This design was run with a modified .lib file in place of the original IHP SG13G2 PDK's. Gate delays, capacitances and power were changed (see the excerpt below), so these are not the results of the original IHP SG13G2. The PDK's .lef, .gds and wire RC files are unchanged.

## config.mk

```make
export PLATFORM = ihp-sg13g2
export DESIGN_NAME = uart_tx_fifo
export DESIGN_NICKNAME = d
export VERILOG_FILES = /design/src/rtl/uart_tx_fifo.sv
export SDC_FILE = /design/constraint.sdc
export NUM_CORES = 1
export LEC_CHECK = 0
export ABC_CLOCK_PERIOD_IN_PS = 2000
export BUFFER_PORTS_ARGS = -buffer_cell sg13g2_buf_1
export CAP_MARGIN = 20
export CORE_UTILIZATION = 45
export CTS_BUF_LIST = sg13g2_buf_8
export DETAILED_ROUTE_END_ITERATION = 8
export LIB_FILES = /design/modified/sg13g2_stdcell_typ_1p20V_25C.lib
export PLACE_DENSITY = 0.75
export SYNTH_ARGS = -nofsm -noshare
export SYNTH_HDL_FRONTEND = slang
export SYNTH_SLANG_ARGS = --single-unit
```

## constraint.sdc

```tcl
create_clock -name CLK -period 2 [get_ports CLK]
set_clock_uncertainty 0.15 [all_clocks]
set_input_delay 0.5 -clock CLK [delete_from_list [all_inputs] [get_ports CLK]]
set_output_delay 0.5 -clock CLK [all_outputs]
set_load 0.01 [all_outputs]
```

## src/rtl/uart_tx_fifo.sv

```systemverilog
// Parametrised UART transmitter behind a valid/ready FIFO. Frames are sent
// back-to-back with one idle-high cycle between them.
module uart_tx_fifo #(
    parameter int CLK_FREQ    = 10_000_000,
    parameter int BAUD_RATE   = 115200,
    parameter int DATA_WIDTH  = 8,
    parameter int PARITY_MODE = 2,
    parameter int STOP_BITS   = 1,
    parameter int FIFO_DEPTH  = 4
) (
    input  logic                          CLK,
    input  logic                          rst,
    input  logic [DATA_WIDTH-1:0]         din,
    input  logic                          din_vld,
    output logic                          din_rdy,
    output logic                          TX,
    output logic                          TX_busy,
    output logic                          tx_done,
    output logic [$clog2(FIFO_DEPTH):0]   fifo_cnt
);

    localparam int CLKS_PER_BIT = CLK_FREQ / BAUD_RATE;
    localparam int BAUD_W       = (CLKS_PER_BIT > 2) ? $clog2(CLKS_PER_BIT) : 1;
    localparam int PTR_W        = $clog2(FIFO_DEPTH);
    localparam int CNT_W        = PTR_W + 1;
    localparam int BIT_W        = $clog2(DATA_WIDTH);
    localparam logic [BAUD_W-1:0] BAUD_LAST = BAUD_W'(CLKS_PER_BIT - 1);

    if (CLKS_PER_BIT < 2) begin : g_bad_baud
        $error("uart_tx_fifo: CLK_FREQ/BAUD_RATE must be >= 2");
    end
    if (DATA_WIDTH < 5 || DATA_WIDTH > 9) begin : g_bad_width
        $error("uart_tx_fifo: DATA_WIDTH must be 5..9");
    end
    if (PARITY_MODE < 0 || PARITY_MODE > 2) begin : g_bad_parity
        $error("uart_tx_fifo: PARITY_MODE must be 0, 1 or 2");
    end
    if (STOP_BITS < 1 || STOP_BITS > 2) begin : g_bad_stop
        $error("uart_tx_fifo: STOP_BITS must be 1 or 2");
    end
    if (FIFO_DEPTH < 2 || (FIFO_DEPTH & (FIFO_DEPTH - 1)) != 0) begin : g_bad_depth
        $error("uart_tx_fifo: FIFO_DEPTH must be a power of 2, >= 2");
    end

    typedef enum logic [2:0] {S_IDLE, S_START, S_DATA, S_PARITY, S_STOP} state_e;

    // ---------------- FIFO ----------------
    logic [DATA_WIDTH-1:0] mem_q [FIFO_DEPTH];
    logic [PTR_W-1:0]      wr_ptr_q, rd_ptr_q;
    logic [CNT_W-1:0]      cnt_q, cnt_d;
    logic                  full, push, pop;
    logic [DATA_WIDTH-1:0] head;

    state_e state_q, state_d;

    assign full    = (cnt_q == CNT_W'(FIFO_DEPTH));
    assign din_rdy = ~full & ~rst;
    assign push    = din_vld & din_rdy;
    // A word pushed into an empty FIFO is not visible to pop until the next cycle.
    assign pop     = (state_q == S_IDLE) && (cnt_q != '0);
    assign head    = mem_q[rd_ptr_q];

    // NOTE: storage has no reset; count and pointers alone decide what is valid,
    // so flushing the FIFO only needs those cleared.
    always_ff @(posedge CLK) begin
        if (push) begin
            mem_q[wr_ptr_q] <= din;
        end
    end

    always_comb begin
        cnt_d = cnt_q;
        unique case ({push, pop})
            2'b10:   cnt_d = cnt_q + 1'b1;
            2'b01:   cnt_d = cnt_q - 1'b1;
            default: cnt_d = cnt_q;
        endcase
    end

    // NOTE: all sequential state uses non-blocking assignments so every register
    // samples the pre-edge value of its inputs.
    always_ff @(posedge CLK or posedge rst) begin
        if (rst) begin
            wr_ptr_q <= '0;
            rd_ptr_q <= '0;
            cnt_q    <= '0;
        end else begin
            if (push) wr_ptr_q <= wr_ptr_q + 1'b1;
            if (pop)  rd_ptr_q <= rd_ptr_q + 1'b1;
            cnt_q <= cnt_d;
        end
    end

    // ---------------- Transmit FSM ----------------
    logic [BAUD_W-1:0]     baud_q, baud_d;
    logic [BIT_W-1:0]      bit_q, bit_d;
    logic [DATA_WIDTH-1:0] shift_q, shift_d;
    logic                  par_q, par_d;
    logic                  tx_q, tx_d;
    logic                  bit_end;
    logic                  done_c;

    assign bit_end = (baud_q == BAUD_LAST);

    // NOTE: every output of this block gets a default first, so no path can
    // leave a signal unassigned and infer a latch.
    always_comb begin
        state_d = state_q;
        baud_d  = baud_q;
        bit_d   = bit_q;
        shift_d = shift_q;
        par_d   = par_q;
        tx_d    = tx_q;
        done_c  = 1'b0;

        if (state_q != S_IDLE) begin
            baud_d = bit_end ? '0 : baud_q + 1'b1;
        end

        unique case (state_q)
            S_IDLE: begin
                tx_d = 1'b1;
                if (pop) begin
                    shift_d = head;
                    par_d   = (PARITY_MODE == 2) ? ~^head : ^head;
                    tx_d    = 1'b0;
                    baud_d  = '0;
                    state_d = S_START;
                end
            end
            S_START: begin
                if (bit_end) begin
                    tx_d    = shift_q[0];
                    shift_d = shift_q >> 1;
                    bit_d   = '0;
                    state_d = S_DATA;
                end
            end
            S_DATA: begin
                if (bit_end) begin
                    if (bit_q == BIT_W'(DATA_WIDTH - 1)) begin
                        bit_d = '0;
                        if (PARITY_MODE != 0) begin
                            tx_d    = par_q;
                            state_d = S_PARITY;
                        end else begin
                            tx_d    = 1'b1;
                            state_d = S_STOP;
                        end
                    end else begin
                        bit_d   = bit_q + 1'b1;
                        tx_d    = shift_q[0];
                        shift_d = shift_q >> 1;
                    end
                end
            end
            S_PARITY: begin
                if (bit_end) begin
                    tx_d    = 1'b1;
                    state_d = S_STOP;
                end
            end
            S_STOP: begin
                if (bit_end) begin
                    if (bit_q == BIT_W'(STOP_BITS - 1)) begin
                        done_c  = 1'b1;
                        state_d = S_IDLE;
                    end else begin
                        bit_d = bit_q + 1'b1;
                    end
                end
            end
            default: state_d = S_IDLE;
        endcase
    end

    always_ff @(posedge CLK or posedge rst) begin
        if (rst) begin
            state_q <= S_IDLE;
            baud_q  <= '0;
            bit_q   <= '0;
            shift_q <= '0;
            par_q   <= 1'b0;
            tx_q    <= 1'b1;
        end else begin
            state_q <= state_d;
            baud_q  <= baud_d;
            bit_q   <= bit_d;
            shift_q <= shift_d;
            par_q   <= par_d;
            tx_q    <= tx_d;
        end
    end

    // tx_done marks the final stop-bit cycle, so it can never share a cycle with a pop.
    assign tx_done  = done_c;
    assign TX       = tx_q;
    assign TX_busy  = (state_q != S_IDLE) || (cnt_q != '0);
    assign fifo_cnt = cnt_q;

endmodule

```

## ihp-sg13g2_excerpts/config.mk

```make
# From ihp-sg13g2/config.mk (excerpt)
# The design's config.mk overrides what is set with ?=.
export DONT_USE_CELLS += \
sg13g2_lgcp_1 \
sg13g2_sighold \
sg13g2_slgcp_1 \
sg13g2_dfrbp_2
export MIN_ROUTING_LAYER    ?= Metal2
export MAX_ROUTING_LAYER    ?= Metal5
```

## ihp-sg13g2_excerpts/tech.lef

```lef
# From ihp-sg13g2/lef/sg13g2_tech.lef (excerpt)
LAYER Metal1
  TYPE ROUTING ;
  DIRECTION HORIZONTAL ;
  PITCH 0.42 ;
  WIDTH 0.16 ;
END Metal1
LAYER Metal2
  TYPE ROUTING ;
  DIRECTION VERTICAL ;
  PITCH 0.48 ;
  WIDTH 0.20 ;
END Metal2
LAYER Metal3
  TYPE ROUTING ;
  DIRECTION HORIZONTAL ;
  PITCH 0.42 ;
  WIDTH 0.20 ;
END Metal3
LAYER Metal4
  TYPE ROUTING ;
  DIRECTION VERTICAL ;
  PITCH 0.48 ;
  WIDTH 0.20 ;
END Metal4
LAYER Metal5
  TYPE ROUTING ;
  DIRECTION HORIZONTAL ;
  PITCH 0.42 ;
  WIDTH 0.20 ;
END Metal5
# From ihp-sg13g2/lef/sg13g2_stdcell.lef (excerpt)
SITE CoreSite
  CLASS CORE ;
  SIZE 0.48 BY 3.78 ;
END CoreSite
```

## ihp-sg13g2_excerpts/setRC.tcl

```tcl
# From ihp-sg13g2/setRC.tcl (excerpt)
# Resistance in kohm and capacitance in pF, per um of wire. Final timing uses extracted values instead.
set_layer_rc -layer Metal2 -resistance 2.53519E-03 -capacitance 1.69121E-04
set_layer_rc -layer Metal3 -resistance 1.54329E-03 -capacitance 1.82832E-04
set_layer_rc -layer Metal4 -resistance 6.31424E-04 -capacitance 1.66454E-04
set_layer_rc -layer Metal5 -resistance 6.84051E-04 -capacitance 8.57431E-05
set_wire_rc -signal -resistance 2.07259E-03 -capacitance 1.73072E-04
set_wire_rc -clock -resistance 2.48603E-03 -capacitance 1.44812E-04
```

## ihp-sg13g2_excerpts/modified/cells.lib

```liberty
/* modified .lib (not the original values) */
/* An excerpt, not the whole library; the values are the modified ones that the flow read. It holds,
   for a selection of cell families, the type with the most total area after synthesis (run 1). Some
   cells of the worst setup path after synthesis (run 1) are included. Delay tables are given for
   some arcs of that path, cut to the rows and columns near its slews and loads. Where several
   tables fit an arc's edges, the slowest sets its delay; tables that set no delay on this path are
   left out. The other tables are samples, cut to their first index points. Other cells, attributes
   and tables are omitted. */
/* /design/modified/sg13g2_stdcell_typ_1p20V_25C.lib (modified) */
library (sg13g2_stdcell_typ_1p20V_25C) {
  delay_model : table_lookup;
  capacitive_load_unit (1,pf);
  leakage_power_unit : "1pW";
  time_unit : "1ns";
  voltage_unit : "1V";
  nom_voltage : 1.2;
  power_lut_template (POWER_7x7ds1) {
    variable_1 : input_transition_time;
    variable_2 : total_output_net_capacitance;
  }
  lu_table_template (TIMING_DELAY_7x7ds1) {
    variable_1 : input_net_transition;
    variable_2 : total_output_net_capacitance;
  }
  power_lut_template (passive_POWER_7x1ds1) {
    variable_1 : input_transition_time;
  }
  cell (sg13g2_a21oi_1) {
    area : 9.072;
    cell_leakage_power : 161.413;
    pin (Y) {
      direction : "output";
      function : "!((A1*A2)+B1)";
      max_capacitance : 0.3;
      timing () {
        related_pin : "B1";
        timing_sense : negative_unate;
        timing_type : combinational;
        when : "(A1 * !A2)";
        cell_rise (TIMING_DELAY_7x7ds1) {
          index_1 ("0.0186, 0.0966");
          index_2 ("0.001, 0.0234, 0.039");
          values ( \
            "0.0349589, 0.140527, 0.212083", \
            "0.0564646, 0.168364, 0.240117" \
          );
        }
      }
    }
    pin (A1) {
      direction : "input";
      capacitance : 0.00340573;
    }
    pin (A2) {
      direction : "input";
      capacitance : 0.00344592;
    }
    pin (B1) {
      direction : "input";
      capacitance : 0.00325247;
    }
  }
  cell (sg13g2_and2_1) {
    area : 9.072;
    pin (X) {
      direction : "output";
      function : "(A*B)";
      max_capacitance : 0.3;
      timing () {
        related_pin : "B";
        timing_sense : positive_unate;
        timing_type : combinational;
        cell_rise (TIMING_DELAY_7x7ds1) {
          index_1 ("0.0966, 0.174");
          index_2 ("0.001, 0.0234");
          values ( \
            "0.1028, 0.173128", \
            "0.124089, 0.195627" \
          );
        }
      }
    }
    pin (A) {
      direction : "input";
      capacitance : 0.00226288;
    }
    pin (B) {
      direction : "input";
      capacitance : 0.00225715;
    }
  }
  cell (sg13g2_and4_1) {
    area : 14.5152;
    cell_leakage_power : 159.504;
    pin (X) {
      direction : "output";
      function : "(A*B*C*D)";
      max_capacitance : 0.3;
    }
    pin (A) {
      direction : "input";
      capacitance : 0.0021091;
    }
    pin (B) {
      direction : "input";
      capacitance : 0.00222125;
    }
    pin (C) {
      direction : "input";
      capacitance : 0.00221716;
    }
    pin (D) {
      direction : "input";
      capacitance : 0.00222424;
    }
  }
  cell (sg13g2_buf_1) {
    area : 7.2576;
    cell_leakage_power : 191.952;
    pin (X) {
      direction : "output";
      function : "A";
      max_capacitance : 0.3;
      timing () {
        related_pin : "A";
        timing_sense : positive_unate;
        timing_type : combinational;
        cell_rise (TIMING_DELAY_7x7ds1) {
          index_1 ("0.0186, 0.0966, 0.174");
          index_2 ("0.0234, 0.039, 0.0648");
          values ( \
            "0.109549, 0.150946, 0.219278", \
            "0.141767, 0.183231, 0.251455", \
            "0.16224, 0.203626, 0.271965" \
          );
        }
        cell_fall (TIMING_DELAY_7x7ds1) {
          index_1 ("0.0186, 0.0966, 0.174");
          index_2 ("0.0234, 0.039, 0.0648");
          values ( \
            "0.102496, 0.135635, 0.19016", \
            "0.135029, 0.168231, 0.222799", \
            "0.155291, 0.188596, 0.243309" \
          );
        }
      }
    }
    pin (A) {
      direction : "input";
      capacitance : 0.00289714;
    }
  }
  cell (sg13g2_dfrbpq_1) {
    area : 48.9888;
    cell_leakage_power : 898.508;
    pin (Q) {
      direction : "output";
      function : "IQ";
      max_capacitance : 0.3;
      timing () {
        related_pin : "CLK";
        timing_sense : non_unate;
        timing_type : rising_edge;
        cell_rise (TIMING_DELAY_7x7ds1) {
          index_1 ("0.0186, 0.0966, 0.174");
          index_2 ("0.001, 0.0234, 0.039");
          values ( \
            "0.118797, 0.168383, 0.201303", \
            "0.147351, 0.197374, 0.230382", \
            "0.16686, 0.21679, 0.24979" \
          );
        }
      }
    }
    pin (CLK) {
      direction : "input";
      capacitance : 0.00227114;
      internal_power () {
        rise_power (passive_POWER_7x1ds1) {
          index_1 ("0.0186, 0.0966, 0.174");
          values ( \
            "0.0104945, 0.0101275, 0.0101526" \
          );
        }
      }
    }
    pin (D) {
      direction : "input";
      capacitance : 0.00116409;
    }
    pin (RESET_B) {
      direction : "input";
      capacitance : 0.00417106;
    }
    ff (IQ,IQN) {
      clear : "RESET_B'";
      clocked_on : "CLK";
      next_state : "D";
    }
  }
  cell (sg13g2_inv_1) {
    area : 5.4432;
    cell_leakage_power : 106.475;
    pin (Y) {
      direction : "output";
      function : "!(A)";
      max_capacitance : 0.3;
      timing () {
        related_pin : "A";
        timing_sense : negative_unate;
        timing_type : combinational;
        cell_rise (TIMING_DELAY_7x7ds1) {
          index_1 ("0.0186, 0.0966");
          index_2 ("0.001, 0.0234");
          values ( \
            "0.0205647, 0.0848969", \
            "0.0398334, 0.127379" \
          );
        }
      }
    }
    pin (A) {
      direction : "input";
      capacitance : 0.00341227;
    }
  }
  cell (sg13g2_mux2_1) {
    area : 18.144;
    cell_leakage_power : 258.656;
    pin (X) {
      direction : "output";
      function : "(!S*A0)+(S*A1)";
      max_capacitance : 0.3;
      timing () {
        related_pin : "S";
        timing_sense : negative_unate;
        timing_type : combinational;
        when : "(A0 * !A1)";
        cell_rise (TIMING_DELAY_7x7ds1) {
          index_1 ("0.0966, 0.174");
          index_2 ("0.001, 0.0234");
          values ( \
            "0.214363, 0.314221", \
            "0.244185, 0.344006" \
          );
        }
      }
      internal_power () {
        related_pin : "S";
        rise_power (POWER_7x7ds1) {
          index_1 ("0.0186, 0.0966");
          index_2 ("0.001, 0.0234");
          values ( \
            "0.00526453, 0.00548527", \
            "0.00521155, 0.0054211" \
          );
        }
      }
    }
    pin (A0) {
      direction : "input";
      capacitance : 0.00280836;
    }
    pin (A1) {
      direction : "input";
      capacitance : 0.00291346;
    }
    pin (S) {
      direction : "input";
      capacitance : 0.00510081;
    }
  }
  cell (sg13g2_nand2_1) {
    area : 7.2576;
    cell_leakage_power : 95.8698;
    pin (Y) {
      direction : "output";
      function : "!(A*B)";
      max_capacitance : 0.3;
    }
    pin (A) {
      direction : "input";
      capacitance : 0.00245304;
    }
    pin (B) {
      direction : "input";
      capacitance : 0.0025314;
    }
  }
  cell (sg13g2_nand3b_1) {
    area : 12.7008;
    pin (Y) {
      direction : "output";
      function : "!(!A_N*B*C)";
      max_capacitance : 0.3;
      timing () {
        related_pin : "B";
        timing_sense : negative_unate;
        timing_type : combinational;
        cell_fall (TIMING_DELAY_7x7ds1) {
          index_1 ("0.0966, 0.174");
          index_2 ("0.001, 0.0234");
          values ( \
            "0.0753559, 0.210123", \
            "0.0911548, 0.239047" \
          );
        }
      }
    }
    pin (A_N) {
      direction : "input";
      capacitance : 0.00188918;
    }
    pin (B) {
      direction : "input";
      capacitance : 0.00252713;
    }
    pin (C) {
      direction : "input";
      capacitance : 0.00254136;
    }
  }
  cell (sg13g2_nor2_1) {
    area : 7.2576;
    cell_leakage_power : 109.459;
    pin (Y) {
      direction : "output";
      function : "!(A+B)";
      max_capacitance : 0.3;
      timing () {
        related_pin : "A";
        timing_sense : negative_unate;
        timing_type : combinational;
        cell_rise (TIMING_DELAY_7x7ds1) {
          index_1 ("0.0186, 0.0966, 0.174");
          index_2 ("0.001, 0.0234");
          values ( \
            "0.0343973, 0.141792", \
            "0.0538007, 0.167313", \
            "0.0643438, 0.189581" \
          );
        }
      }
    }
    pin (A) {
      direction : "input";
      capacitance : 0.00282783;
    }
    pin (B) {
      direction : "input";
      capacitance : 0.00271473;
    }
  }
  cell (sg13g2_o21ai_1) {
    area : 9.072;
    cell_leakage_power : 134.238;
    pin (Y) {
      direction : "output";
      function : "!((A1+A2)*B1)";
      max_capacitance : 0.3;
      timing () {
        related_pin : "A1";
        timing_sense : negative_unate;
        timing_type : combinational;
        cell_rise (TIMING_DELAY_7x7ds1) {
          index_1 ("0.0186, 0.0966");
          index_2 ("0.001, 0.0234, 0.039");
          values ( \
            "0.0641678, 0.214682, 0.317745", \
            "0.0915344, 0.245791, 0.349125" \
          );
        }
      }
    }
    pin (A1) {
      direction : "input";
      capacitance : 0.00343898;
    }
    pin (A2) {
      direction : "input";
      capacitance : 0.00340741;
    }
    pin (B1) {
      direction : "input";
      capacitance : 0.00327382;
    }
  }
  cell (sg13g2_or3_1) {
    area : 12.7008;
    cell_leakage_power : 136.554;
    pin (X) {
      direction : "output";
      function : "(A+B+C)";
      max_capacitance : 0.3;
      timing () {
        related_pin : "A";
        timing_sense : positive_unate;
        timing_type : combinational;
        cell_rise (TIMING_DELAY_7x7ds1) {
          index_1 ("0.0186, 0.0966, 0.174");
          index_2 ("0.001, 0.0234, 0.039");
          values ( \
            "0.0742399, 0.152027, 0.202293", \
            "0.121258, 0.199499, 0.249719", \
            "0.153225, 0.232721, 0.282898" \
          );
        }
      }
    }
    pin (A) {
      direction : "input";
      capacitance : 0.00316496;
    }
    pin (B) {
      direction : "input";
      capacitance : 0.00308371;
    }
    pin (C) {
      direction : "input";
      capacitance : 0.00293176;
    }
  }
  cell (sg13g2_tiehi) {
    area : 7.2576;
    cell_leakage_power : 65.034;
    pin (L_HI) {
      direction : "output";
      function : "1";
    }
  }
  cell (sg13g2_xnor2_1) {
    area : 14.5152;
    cell_leakage_power : 216.191;
    pin (Y) {
      direction : "output";
      function : "!(A^B)";
      max_capacitance : 0.3;
      timing () {
        related_pin : "A";
        timing_sense : non_unate;
        timing_type : combinational;
        cell_rise (TIMING_DELAY_7x7ds1) {
          index_1 ("0.0186, 0.0966, 0.174");
          index_2 ("0.001, 0.0234");
          values ( \
            "0.0723468, 0.247932", \
            "0.108977, 0.290715", \
            "0.131733, 0.327668" \
          );
        }
      }
      internal_power () {
        related_pin : "B";
        rise_power (POWER_7x7ds1) {
          index_1 ("0.0186, 0.0966");
          index_2 ("0.001, 0.0234");
          values ( \
            "0.00628418, 0.00625806", \
            "0.0060178, 0.00614234" \
          );
        }
      }
    }
    pin (A) {
      direction : "input";
      capacitance : 0.00624019;
    }
    pin (B) {
      direction : "input";
      capacitance : 0.00564802;
    }
  }
}
```

(results with the modified .lib)
### After elaboration in Yosys (flattened, before gate mapping)

Memory sizes are Yosys's and may differ from the RTL's.
Cells that the tools add are included.
Widths: inputs -> output; s select.

| cells by class | value |
|---|---|
| add/sub/neg operators | 6 |
| equal/unequal tests | 18 |
| muxes and demuxes | 35 |
| bitwise gates (word level) | 4 |
| reductions and logical operators | 16 |

Operators by type and width:

| kind | number |
|---|---|
| $mux 3 | 12 |
| $mux 8 | 4 |
| $mux 7 | 4 |
| $pmux 8 s3 | 1 |
| $ne 2x2->1 const B | 9 |
| $pmux 3 s5 | 1 |
| $reduce_bool 3->1 | 4 |
| $mux 1 | 10 |
| $reduce_and 5->1 | 2 |
| $eq 3x3->1 const B | 3 |
| $pmux 3 s3 | 1 |
| $reduce_xnor 8->1 | 1 |
| $add 7x1->7 const B | 1 |
| $eq 7x7->1 const B | 1 |
| $reduce_and 7->1 | 1 |
| $add 3x1->3 const B | 2 |
| $eq 3x2->1 const B | 2 |
| $logic_not 3->1 | 2 |
| $pmux 3 s2 | 1 |
| $add 2x1->2 const B | 2 |
| $pmux 1 s4 | 1 |
| $reduce_and 4->1 | 1 |
| $reduce_bool 4->1 | 1 |
| $eq 3x1->1 const B | 1 |
| other kinds (9) | 11 |

| storage, ports and cells | value |
|---|---|
| flip-flop bits (word level) | 30 |
| memory bits (writable) | 32 |
| word-level logic and storage cells | 89 |
| memories | 1 |

Memories:

| name | words | width | read ports | clocked after memory_dff | wr ports | line | text |
|---|---|---|---|---|---|---|---|
| mem_q | 4 | 8 | 1 | 0 | 1 | 48 | `logic [DATA_WIDTH-1:0] mem_q [FIFO_DEPTH];` |

### Logic depth before layout (Yosys ltp)

Gate-level depths: netlist (run 1).

| logic depth | value |
|---|---|
| depth in word-level cells | 6 |
| mapped depth | 7 |
| mapped depth without buffers | 5 |

### Least setup slack after synthesis (run 1)

Ideal clock, no wire load.

| path | value |
|---|---|
| path type | input-to-reg |
| from | in rst |
| to | mem mem_q[1][0] |
| library setup time | 0.092 ns |
| arrival time | 1.305 ns |
| required time | 1.758 ns |
| setup slack | 0.453 ns |
| stages | 6 |
| path through | a21oi_1 -> and2_1 -> buf_1 -> nand3b_1 -> buf_1 -> mux2_1 |

| on the way | value |
|---|---|
| longest elaborated chain between the ends | 5 |

RTL lines:

| element | line | text |
|---|---|---|
| from (decl) | 12 | `input logic rst,` |
| $not 1->1 | 57 | `assign din_rdy = ~full & ~rst;` |
| $and 1x1->1 | 57 |  |
| $and 1x1->1 | 58 | `assign push = din_vld & din_rdy;` |
| $mux 1 | 66 | `if (push) begin` |
| $mux 1 (not written as such) | 67 | `mem_q[wr_ptr_q] <= din;` |
| to (decl) | 48 |  |

No other way between the ends.

### Final worst setup path (run 1)

| path | value |
|---|---|
| from | reg rd_ptr_q[0] |
| to | reg par_q |

| on the way | value |
|---|---|
| longest elaborated chain between the ends | 2 |

RTL lines:

| element | line | text |
|---|---|---|
| from (decl) | 49 | `logic [PTR_W-1:0] wr_ptr_q, rd_ptr_q;` |
| from (signal assigned) | 89 | `if (pop) rd_ptr_q <= rd_ptr_q + 1'b1;` |
| $mem_v2 4x8 | n/a |  |
| $reduce_xnor 8->1 | 125 | `par_d = (PARITY_MODE == 2) ? ~^head : ^head;` |
| to (signal assigned) | 190 | `par_q <= par_d;` |
| to (decl) | 98 | `logic par_q, par_d;` |

No other way between the ends.
A chain may end at the register's enable or synchronous reset.

### Use of the excerpt's cells after synthesis (run 1)

Instances and area:

| cell | number | total area (µm²) |
|---|---|---|
| dfrbpq_1 | 62 | 3037.3 |
| mux2_1 | 51 | 925.3 |
| xnor2_1 | 12 | 174.2 |
| nor2_1 | 16 | 116.1 |
| o21ai_1 | 11 | 99.8 |
| nand2_1 | 12 | 87.1 |
| buf_1 | 9 | 65.3 |
| a21oi_1 | 6 | 54.4 |
| and4_1 | 2 | 29.0 |
| inv_1 | 5 | 27.2 |
| nand3b_1 | 2 | 25.4 |
| or3_1 | 2 | 25.4 |
| and2_1 | 2 | 18.1 |
| tiehi | 1 | 7.3 |
| other types (14) | 53 | 829.2 |
| all cells | 246 | 5521.2 |

### Worst setup path after synthesis (run 1), arc by arc

Ideal clock, no wire load.

| start of the path | value |
|---|---|
| path type | input-to-reg |
| arrival at the input port | 0.5000 ns |

Arcs:

| cell | pins | transitions | input transition (ns) | fanout | output load (pF) | arc delay (ns) | output arrival (ns) |
|---|---|---|---|---|---|---|---|
| a21oi_1 | B1 -> Y | fall -> rise | 0.0000 | 3 | 0.0149 | 0.0946 | 0.5946 |
| and2_1 | B -> X | rise -> rise | 0.1179 | 1 | 0.0029 | 0.1148 | 0.7093 |
| buf_1 | A -> X | rise -> rise | 0.0288 | 7 | 0.0255 | 0.1192 | 0.8286 |
| nand3b_1 | B -> Y | rise -> fall | 0.1064 | 1 | 0.0029 | 0.0887 | 0.9172 |
| buf_1 | A -> X | fall -> fall | 0.0563 | 9 | 0.0428 | 0.1595 | 1.0768 |
| mux2_1 | S -> X | fall -> rise | 0.1311 | 1 | 0.0012 | 0.2284 | 1.3051 |

| end of the path | value |
|---|---|
| arrival time | 1.3051 ns |
| required time | 1.7580 ns |
| setup slack | 0.4529 ns |

(results with the modified .lib)
==> flow_summary.ini, run 1 <==
[routing]
routed_wl_um = 7478
drt_pass1_iterations = 4
viasPerCell = 5.965
num_vias = 1891
drt_iter0_drc = 89
post_drt_wl_per_cell_um = 23.59
drc = 0
drtAntennaViolNets = 0

[min_path]
hold_path.class = register to register
hp-start = state_q[0]

[sta]
fin_hold_ws_ps = 91.88
post-route-period-util_pct = 88.41
finalSetupViolations = 0
fmax_ghz = 0.5655
drv_fanout = 1
finalCriticalPeriod_ps = 1768
grt_setup_unrepaired = no
worstMarginPinSlew_ps = 336.7
drv_slew = 0
tns_ps = 0
finalHoldViolCount = 0
maxSlewHeadroom_pct = 86.57

[floorplanning]
n_tap_cell = 0
die_h_um = 145.8
initial_core_util_pct = 47.25
dieArea_um2 = 21250
num_io_pins = 18
die_w_um = 145.8
rows = 28
design.core.area_um2 = 11680

[final_layout]
area_delta_synth_final_pct = 13.31
drive_gt1_share_pct = 5.678
finalInstanceArea_um2 = 6256
diodes = 0
nNetsFinal = 328

[global_route]
gr-usage-metal4_pct = 0
grtUsageTotal_pct = 5.267
gr-usage-metal2_pct = 13.31
grt_pass1_wl_um = 12150
grt_antenna_before_repair = 0
grt_pass1_vias = 2032
use_metal3_pct = 8.346
grt-busiest-layer = Metal2
grt_max_degree = 17
grt-ovfl-total = 0

[worst_setup_path]
setup.worst_path.end = par_q
crit_fanout = 8
critical_path_class = register to register
ff2ff_path_depth = 6
reg2reg_to = par_q
worstPathRequired_ps = 1980
cp-end-kind = register
cp_data_arrival_time_ps = 1750
crit_path_start = rd_ptr_q[0]
r2r-start = rd_ptr_q[0]
start_kind = register
r2r_setup_slack_ps = 230

[logic_synthesis]
synth_area_per_cell_um2 = 22.44
synth_top_area_share_pct = 55.01
synth.distinct_cells = 28
syn-cell-area_um2 = 5521
synth_warnings = 1
synth-main-ff-cell = dfrbpq_1
synthCells = 246
ys_seq_elements = 62
yosys.area.top_type = dfrbpq_1
seq_area_frac_synth_pct = 55.01
ys_top_cells_by_area = dfrbpq_1 55%, mux2_1 17%, mux4_1 5.5%, xnor2_1 3.2%, nor2_1 2.1%

[clock_network]
h-tree-depth = 4
cts-root-buf = buf_8
clock-sinks = 62
post_cts_resized = 0
cts_made_buffers = 17
hold_buffers = 0
clk_path_buf_depth = 2
cts_setup_buffers = 0
path_clk_slew_ps = 30
clkLatencyLatePin_ps = 230
cts_tree = done

[placed_design]
numPortBuffers = 17
dp.final_hpwl_um = 5511
placed_cell_area_um2 = 5844
place.gp.congestion = 0.4610

[job]
drv_cap = 0

[status]
violations = max-fanout violations
status = complete, but fails checks

[pwr]
powerDensity_nw_per_um2 = 695.0
leakagePower_nw = 450.5
ir_drop_uv = 4220
-- how the worst min path moves through the flow --
stage	end	slack, ps	cells after the start
floorplan	baud_q[0]	70	1
global placement	state_q[0]	90	2
detailed placement	state_q[0]	80	2
CTS	state_q[0]	90	2
global route	state_q[0]	100	2
finish	state_q[0]	90	2
-- power breakdown --
part           internal [mW]  switching [mW]  total (mW)
combinational          0.484           0.423       0.907
sequential              2.27           0.260        2.53
clock                  0.569           0.341       0.911
total                   3.32            1.02        4.35
-- cells in the mapped netlist (all sizes together) (2+ instances only) --
| cell type | instances |
|---|---|
| a21oi | 6 |
| and2 | 2 |
| and4 | 2 |
| buf | 11 |
| dfrbpq | 62 |
| inv | 5 |
| mux2 | 52 |
| mux4 | 8 |
| nand2 | 12 |
| nand2b | 6 |
| nand3 | 6 |
| nand3b | 2 |
| nand4 | 2 |
| nor2 | 16 |
| nor2b | 9 |
| nor3 | 7 |
| o21ai | 11 |
| or2 | 2 |
| or3 | 2 |
| xnor2 | 12 |
| xor2 | 7 |
-- critical path, stage by stage, from the launching register on --
cell and delay (ps):
dfrbpq_1 310, buf_1 180, mux4_1 390, xnor2_1 170, xnor2_1 160, xnor2_1 150
mux2_1 170
-- layout make-up --
cell class / count / area, µm²
Fill cell: 629 / 5429
Sequential cell: 62 / 3037
Multi-Input combinational cell: 167 / 2315
Clock buffer: 17 / 401.0
Tie cell: 32 / 232.2
Timing Repair Buffer: 32 / 232.2
Inverter: 5 / 27.22
Clock inverter: 2 / 10.89
-- through the flow --
step | util, % | instances | setup slack, ps | total power [mW]
final | 53.54 | 317 | 231.7 | 4.348
after global routing | 53.54 | 317 | 145.9 | 4.597
after CTS | 53.54 | 317 | 198.8 | 4.393
after detailed placement | 50.02 | 298 | 213.2 | 3.469
after global placement | 50.02 | 298 | 267.6 | 3.418
after floorplan | - | 277 | 452.9 | 3.263
-- cell families after synthesis --
logic type | after synthesis | synth area share (%)
other | 1 | 0.1314
XOR/XNOR | 19 | 4.995
flip-flops | 62 | 55.01
AO/OA/AOI/OAI | 19 | 3.286
AND/OR/NAND/NOR | 69 | 11.01
buffers and inverters | 16 | 2.925
multiplexers | 60 | 22.64
-- routing by layer --
layer   share of wire (%)  wire length (µm)
Metal4                1.3                95
Metal2                 53              3985
Metal5                  0                 0
Metal3                 45              3397
-- registers in the layout, indices dropped and copies added, names as in the netlist --
signal and count:
rd_ptr_q 2, mem_q 32, baud_q 7, fifo_cnt 3, par_q 1, state_q 3, shift_q 8, bit_q 3
wr_ptr_q 2, TX 1
-- cells in the final DEF, fill, tap and decap left out, drive strengths merged, types with 8 or more instances in the layout --
cell type and count:
dfrbpq 62, o21ai 11, mux2 52, nor2b 9
tiehi 32, nor2 16, xnor2 12, mux4 8
buf 49, nand2 12
No activity file was read; power rests on OpenSTA's default activity.
==> run 2, diff against run 1 <==
- GPL_TIMING_DRIVEN: not set -> 0
- REMOVE_ABC_BUFFERS: not set -> 1
(results with the modified .lib)
==> run 2 against run 1 <==
- the run still ends with max-fanout violations unresolved
- final area shrank 0.20%
- largest power group unchanged
- via count stayed put
- critical path depth stayed put
- critical path type unchanged
- core utilization down 0.11 points
- sequential cell count did not move
==> flow_summary.ini, run 2 (synthesis results as in run 1) <==
[final_layout]
diodes = 0
nNetsFinal = 326
largest_reg_flops = 32
regMostFlops = mem_q
area_delta_synth_final_pct = 13.08
mostFrequentLayoutCell = dfrbpq_1
nFillCells = 626
seq_area_um2 = 3037
multi_input_area_um2 = 2315
finalInstanceArea_um2 = 6243
reg_top3 = mem_q (32), shift_q (8), baud_q (7)
layout_common_cells = 62 x dfrbpq_1, 51 x mux2_1, 32 x tiehi, 29 x buf_1, 17 x buf_8
drive_gt1_share_pct = 6.032

[status]
status = complete, but fails checks
violations = max-fanout violations

[global_route]
grtUsageTotal_pct = 5.431
grt-ovfl-total = 0
grt_antenna_before_repair = 0
grt_pass1_vias = 2068
grt_max_degree = 17
grt_pass1_wl_um = 12790

[sta]
drv_fanout = 1
worstMarginPinSlew_ps = 617.0
drv_slew = 0
finalHoldViolCount = 0
post-route-period-util_pct = 89.92
tns_ps = 0
finalSetupViolations = 0
grt_setup_unrepaired = no
finalCriticalPeriod_ps = 1798
maxSlewHeadroom_pct = 75.39
fmax_ghz = 0.5560

[pwr]
ir_drop_uv = 6693
seqPwrFrac_pct = 57.4
p_clk_share_pct = 21.0
swShare_pct = 23.74
combPwrFrac_pct = 21.6
p_int_mw = 3.325
powerDensity_nw_per_um2 = 698.3
power.net_switching_mw = 1.035
leakagePower_nw = 452.1

[clock_network]
cts_tree = done
path_clk_slew_ps = 30
clock-sinks = 62
clk_path_buf_depth = 2
cts_made_buffers = 17
cts-root-buf = buf_8
cts_setup_buffers = 0
clkLatencyLatePin_ps = 230
post_cts_resized = 0
hold_buffers = 0
h-tree-depth = 4

[worst_setup_path]
r2r_setup_slack_ps = 200
worstPathRequired_ps = 1990
cp_data_arrival_time_ps = 1780
path_common_cell = xnor2_1
crit_fanout = 8
path_cells = buf_2, mux4_1, xnor2_1, xnor2_1, xnor2_1, mux2_1
ff2ff_path_depth = 6
reg2reg_to = par_q
start_kind = register
cp-end-kind = register
max_stage_delay_ps = 450
slowest_stage = mux4_1
r2r-start = rd_ptr_q[0]
critical_path_class = register to register

[floorplanning]
n_tap_cell = 0
num_io_pins = 18
initial_core_util_pct = 47.25
rows = 28
dieArea_um2 = 21250
die_h_um = 145.8
die_w_um = 145.8
design.core.area_um2 = 11680

[min_path]
hold_end = fifo_cnt[2]
hold_path.class = register to register
hp-start = fifo_cnt[2]
hold_depth = 2

[placed_design]
placed_cell_area_um2 = 5830
numPortBuffers = 17
dp.final_hpwl_um = 5676
place.gp.congestion = 0.4553

[routing]
viasPerCell = 6.003
routed_wl_um = 7723
top_layer = Metal4
drt_iter0_drc = 82
wl_metal4_um = 139
drtAntennaViolNets = 0
drt_pass1_iterations = 4
wl_metal2_um = 4251
post_drt_wl_per_cell_um = 24.52
drc = 0
num_vias = 1891
wl_metal3_um = 3332

[job]
drv_cap = 0
run 2: cell types whose count changed in the layout (fill, tap and decap cells not counted):
cell   previous run  this run
buf_2             0         1
buf_1            32        29
run 2: power groups by stage:
stage / Sequential (mW) / Combinational, mW / Clock, mW
3_3_place_gp: 2.55 / 0.852 / 0
4_1_cts: 2.51 / 0.951 / 0.929
3_5_place_dp: 2.52 / 0.945 / 0
5_1_grt: 2.55 / 1.06 / 0.988
6_report: 2.50 / 0.944 / 0.915
2_1_floorplan: 2.48 / 0.720 / 0
run 2: per-layer routing:
layer / up-vias / track usage, %
Metal1: 1026 / -
Metal2: 834 / 13.51
Metal3: 31 / 8.773
Metal4: 0 / 0
Metal5: - / 0
run 2: stage by stage:
stage / std cells / util (%) / setup WS [ps] / hold slack [ps] / total power, mW
final: 315 / 53.43 / 201.6 / 107.7 / 4.360
after global placement: 283 / 49.08 / 107.2 / 88.02 / 3.403
after CTS: 315 / 53.42 / 20.71 / 107.0 / 4.387
after detailed placement: 296 / 49.89 / 40.55 / 100.5 / 3.462
after floorplan: 266 / - / 361.2 / 72.74 / 3.201
after global routing: 315 / 53.43 / 96.25 / 118.1 / 4.599
run 2: final cells by class:
type	instances	area share, %
Multi-Input combinational cell	167	37.08
Timing Repair Buffer	30	3.516
Tie cell	32	3.720
Inverter	5	0.4359
Sequential cell	62	48.65
Clock inverter	2	0.1744
Clock buffer	17	6.423
run 2: worst max path at each step:
stage	start	endpoint
after floorplan	rst	mem_q[1][0]
after global routing	rd_ptr_q[0]	par_q
after CTS	rd_ptr_q[0]	par_q
final	rd_ptr_q[0]	par_q
after global placement	rst	mem_q[1][2]
after detailed placement	rd_ptr_q[0]	par_q
run 2: worst max-delay path, delay by kind of cell, from the launching register on:
kind | cells | cell delay (ps)
xor+xnor | 3 | 510
buf+inv | 1 | 220
flops | 1 | 200
mux | 2 | 620
==> run 3, diff against run 2 <==
- ABC_CLOCK_PERIOD_IN_PS: 2000 -> 1550
- PLACE_DENSITY: 0.75 -> 0.77
- clock period: 2 -> 1.55 ns (I/O delays scaled with it)
(results with the modified .lib)
==> run 3 against run 2 <==
- the flow finishes with violations (max-fanout violations, negative setup slack)
- global-route usage increased by 0.15 points
- highest routed layer unchanged
- final cell count is 2.9% higher
- critical path type unchanged
- via count grew 2.7%
==> flow_summary.ini, run 3 (synthesis results as in run 1) <==
[final_layout]
diodes = 0
nNetsFinal = 335
layout_common_cells = 61 x dfrbpq_1, 51 x mux2_1, 32 x tiehi, 31 x buf_1, 17 x buf_8
regMostFlops = mem_q
final_util_pct = 54.75
area_delta_synth_final_pct = 15.87
multi_input_area_um2 = 2337
seq_area_um2 = 3039
mostFrequentLayoutCell = dfrbpq_1
fin_cells = 324
nFillCells = 624
reg_top3 = mem_q (32), shift_q (8), baud_q (7)
drive_gt1_share_pct = 9.568
largest_reg_flops = 32

[routing]
drc = 0
post_drt_wl_per_cell_um = 25.23
routed_wl_um = 8173
drt_pass1_iterations = 4
viasPerCell = 5.994
num_vias = 1942
drtAntennaViolNets = 0
drt_iter0_drc = 104

[sta]
finalCriticalPeriod_ps = 1574
fmax_ghz = 0.6353
finalWorstSetupSlack_ps = -24.13
fin_hold_ws_ps = 107.1
grt_setup_unrepaired = yes
maxSlewHeadroom_pct = 86.78
tns_ps = -24.13
drv_slew = 0
post-route-period-util_pct = 101.6
finalSetupViolations = 1
drv_fanout = 1
finalHoldViolCount = 0
worstMarginPinSlew_ps = 331.4

[pwr]
leakagePower_nw = 443.7
powerDensity_nw_per_um2 = 898.8
ir_drop_uv = 7892

[worst_setup_path]
start_kind = register
critical_path_class = register to register
cp_num_buf_inv = 1
worstPathRequired_ps = 1530
r2r_setup_slack_ps = -20
crit_path_start = rd_ptr_q[0]
reg2reg_to = par_q
cp_top_family = multiplexers
path_common_cell = xnor2_1
cp_data_arrival_time_ps = 1560
r2r-start = rd_ptr_q[0]
cp-end-kind = register
slowest_stage = mux4_1
max_stage_delay_ps = 380
ff2ff_path_depth = 6
crit_fanout = 7
path_cells = buf_16, mux4_1, xnor2_1, xnor2_1, xnor2_1, mux2_1

[clock_network]
cts_made_buffers = 17
h-tree-depth = 4
cts_tree = done
path_clk_slew_ps = 30
cts-root-buf = buf_8
clk_path_buf_depth = 2
hold_buffers = 0
clock-sinks = 62
clkLatencyLatePin_ps = 230

[floorplanning]
dieArea_um2 = 21250
initial_core_util_pct = 47.25
rows = 28
design.core.area_um2 = 11680
die_h_um = 145.8
num_io_pins = 18
n_tap_cell = 0
die_w_um = 145.8

[placed_design]
dp.final_hpwl_um = 5844
dp_cells = 296
place.gp.congestion = 0.4546
numPortBuffers = 17

[global_route]
grt_max_degree = 17
grt_antenna_before_repair = 0
grtUsageTotal_pct = 5.576
grt-ovfl-total = 0
grt_pass1_vias = 2008
grt_pass1_wl_um = 13130

[job]
drv_cap = 0

[min_path]
hold_path.class = register to register
hp-start = baud_q[0]
hold_depth = 1
hold_end = baud_q[0]

[status]
violations = max-fanout violations, negative setup slack
status = complete, but fails checks
## run 3: report_power, final
group	internal (mW)	total, mW	switching (mW)
Clock	0.734	1.17	0.437
Combinational	0.697	1.35	0.655
Sequential	2.93	3.23	0.295
Total	4.36	5.75	1.39
## run 3: metal layers
metal / GRT usage [%] / routed length (µm) / vias up
Metal3: 8.329 / 3440 / 25
Metal2: 14.76 / 4646 / 867
Metal5: 0 / 0 / -
Metal4: 0 / 87 / 0
Metal1: - / - / 1050
## run 3: worst max path at each step
| stage | end | cells after the start | slack, ps |
|---|---|---|---|
| 4_1_cts | par_q | 6 | -50 |
| 5_1_grt | par_q | 6 | -100 |
| 6_report | par_q | 6 | -20 |
| 3_3_place_gp | mem_q[1][2] | 5 | -290 |
| 3_5_place_dp | par_q | 6 | -480 |
| 2_1_floorplan | par_q | 5 | -90 |
## run 3: stage by stage
| step | power [mW] | worst slack (ps) | instance area, µm² |
|---|---|---|---|
| finish | 5.750 | -24.13 | 6398 |
| global route | 6.060 | -100.2 | 6398 |
| CTS | 5.754 | -54.74 | 6338 |
| detailed placement | 4.507 | -483.6 | 5830 |
| global placement | 4.399 | -289.1 | 5735 |
| floorplan | 4.131 | -88.17 | 5612 |
## run 3: timing repair
item	in CTS	in global routing
setup buffers	4	5
endpoints found under the setup margin	26	18
pin swaps	4	5
resized for setup	8	7
## run 3: cell type report
| type | count | share of cell area (%) |
|---|---|---|
| flip-flops and latches | 62 | 47.50 |
| multi-input cells | 167 | 36.53 |
| clock buffers | 17 | 6.268 |
| repair buffers | 39 | 5.474 |
| tie cells | 32 | 3.630 |
| inverters | 5 | 0.4254 |
| clock inverters | 2 | 0.1702 |
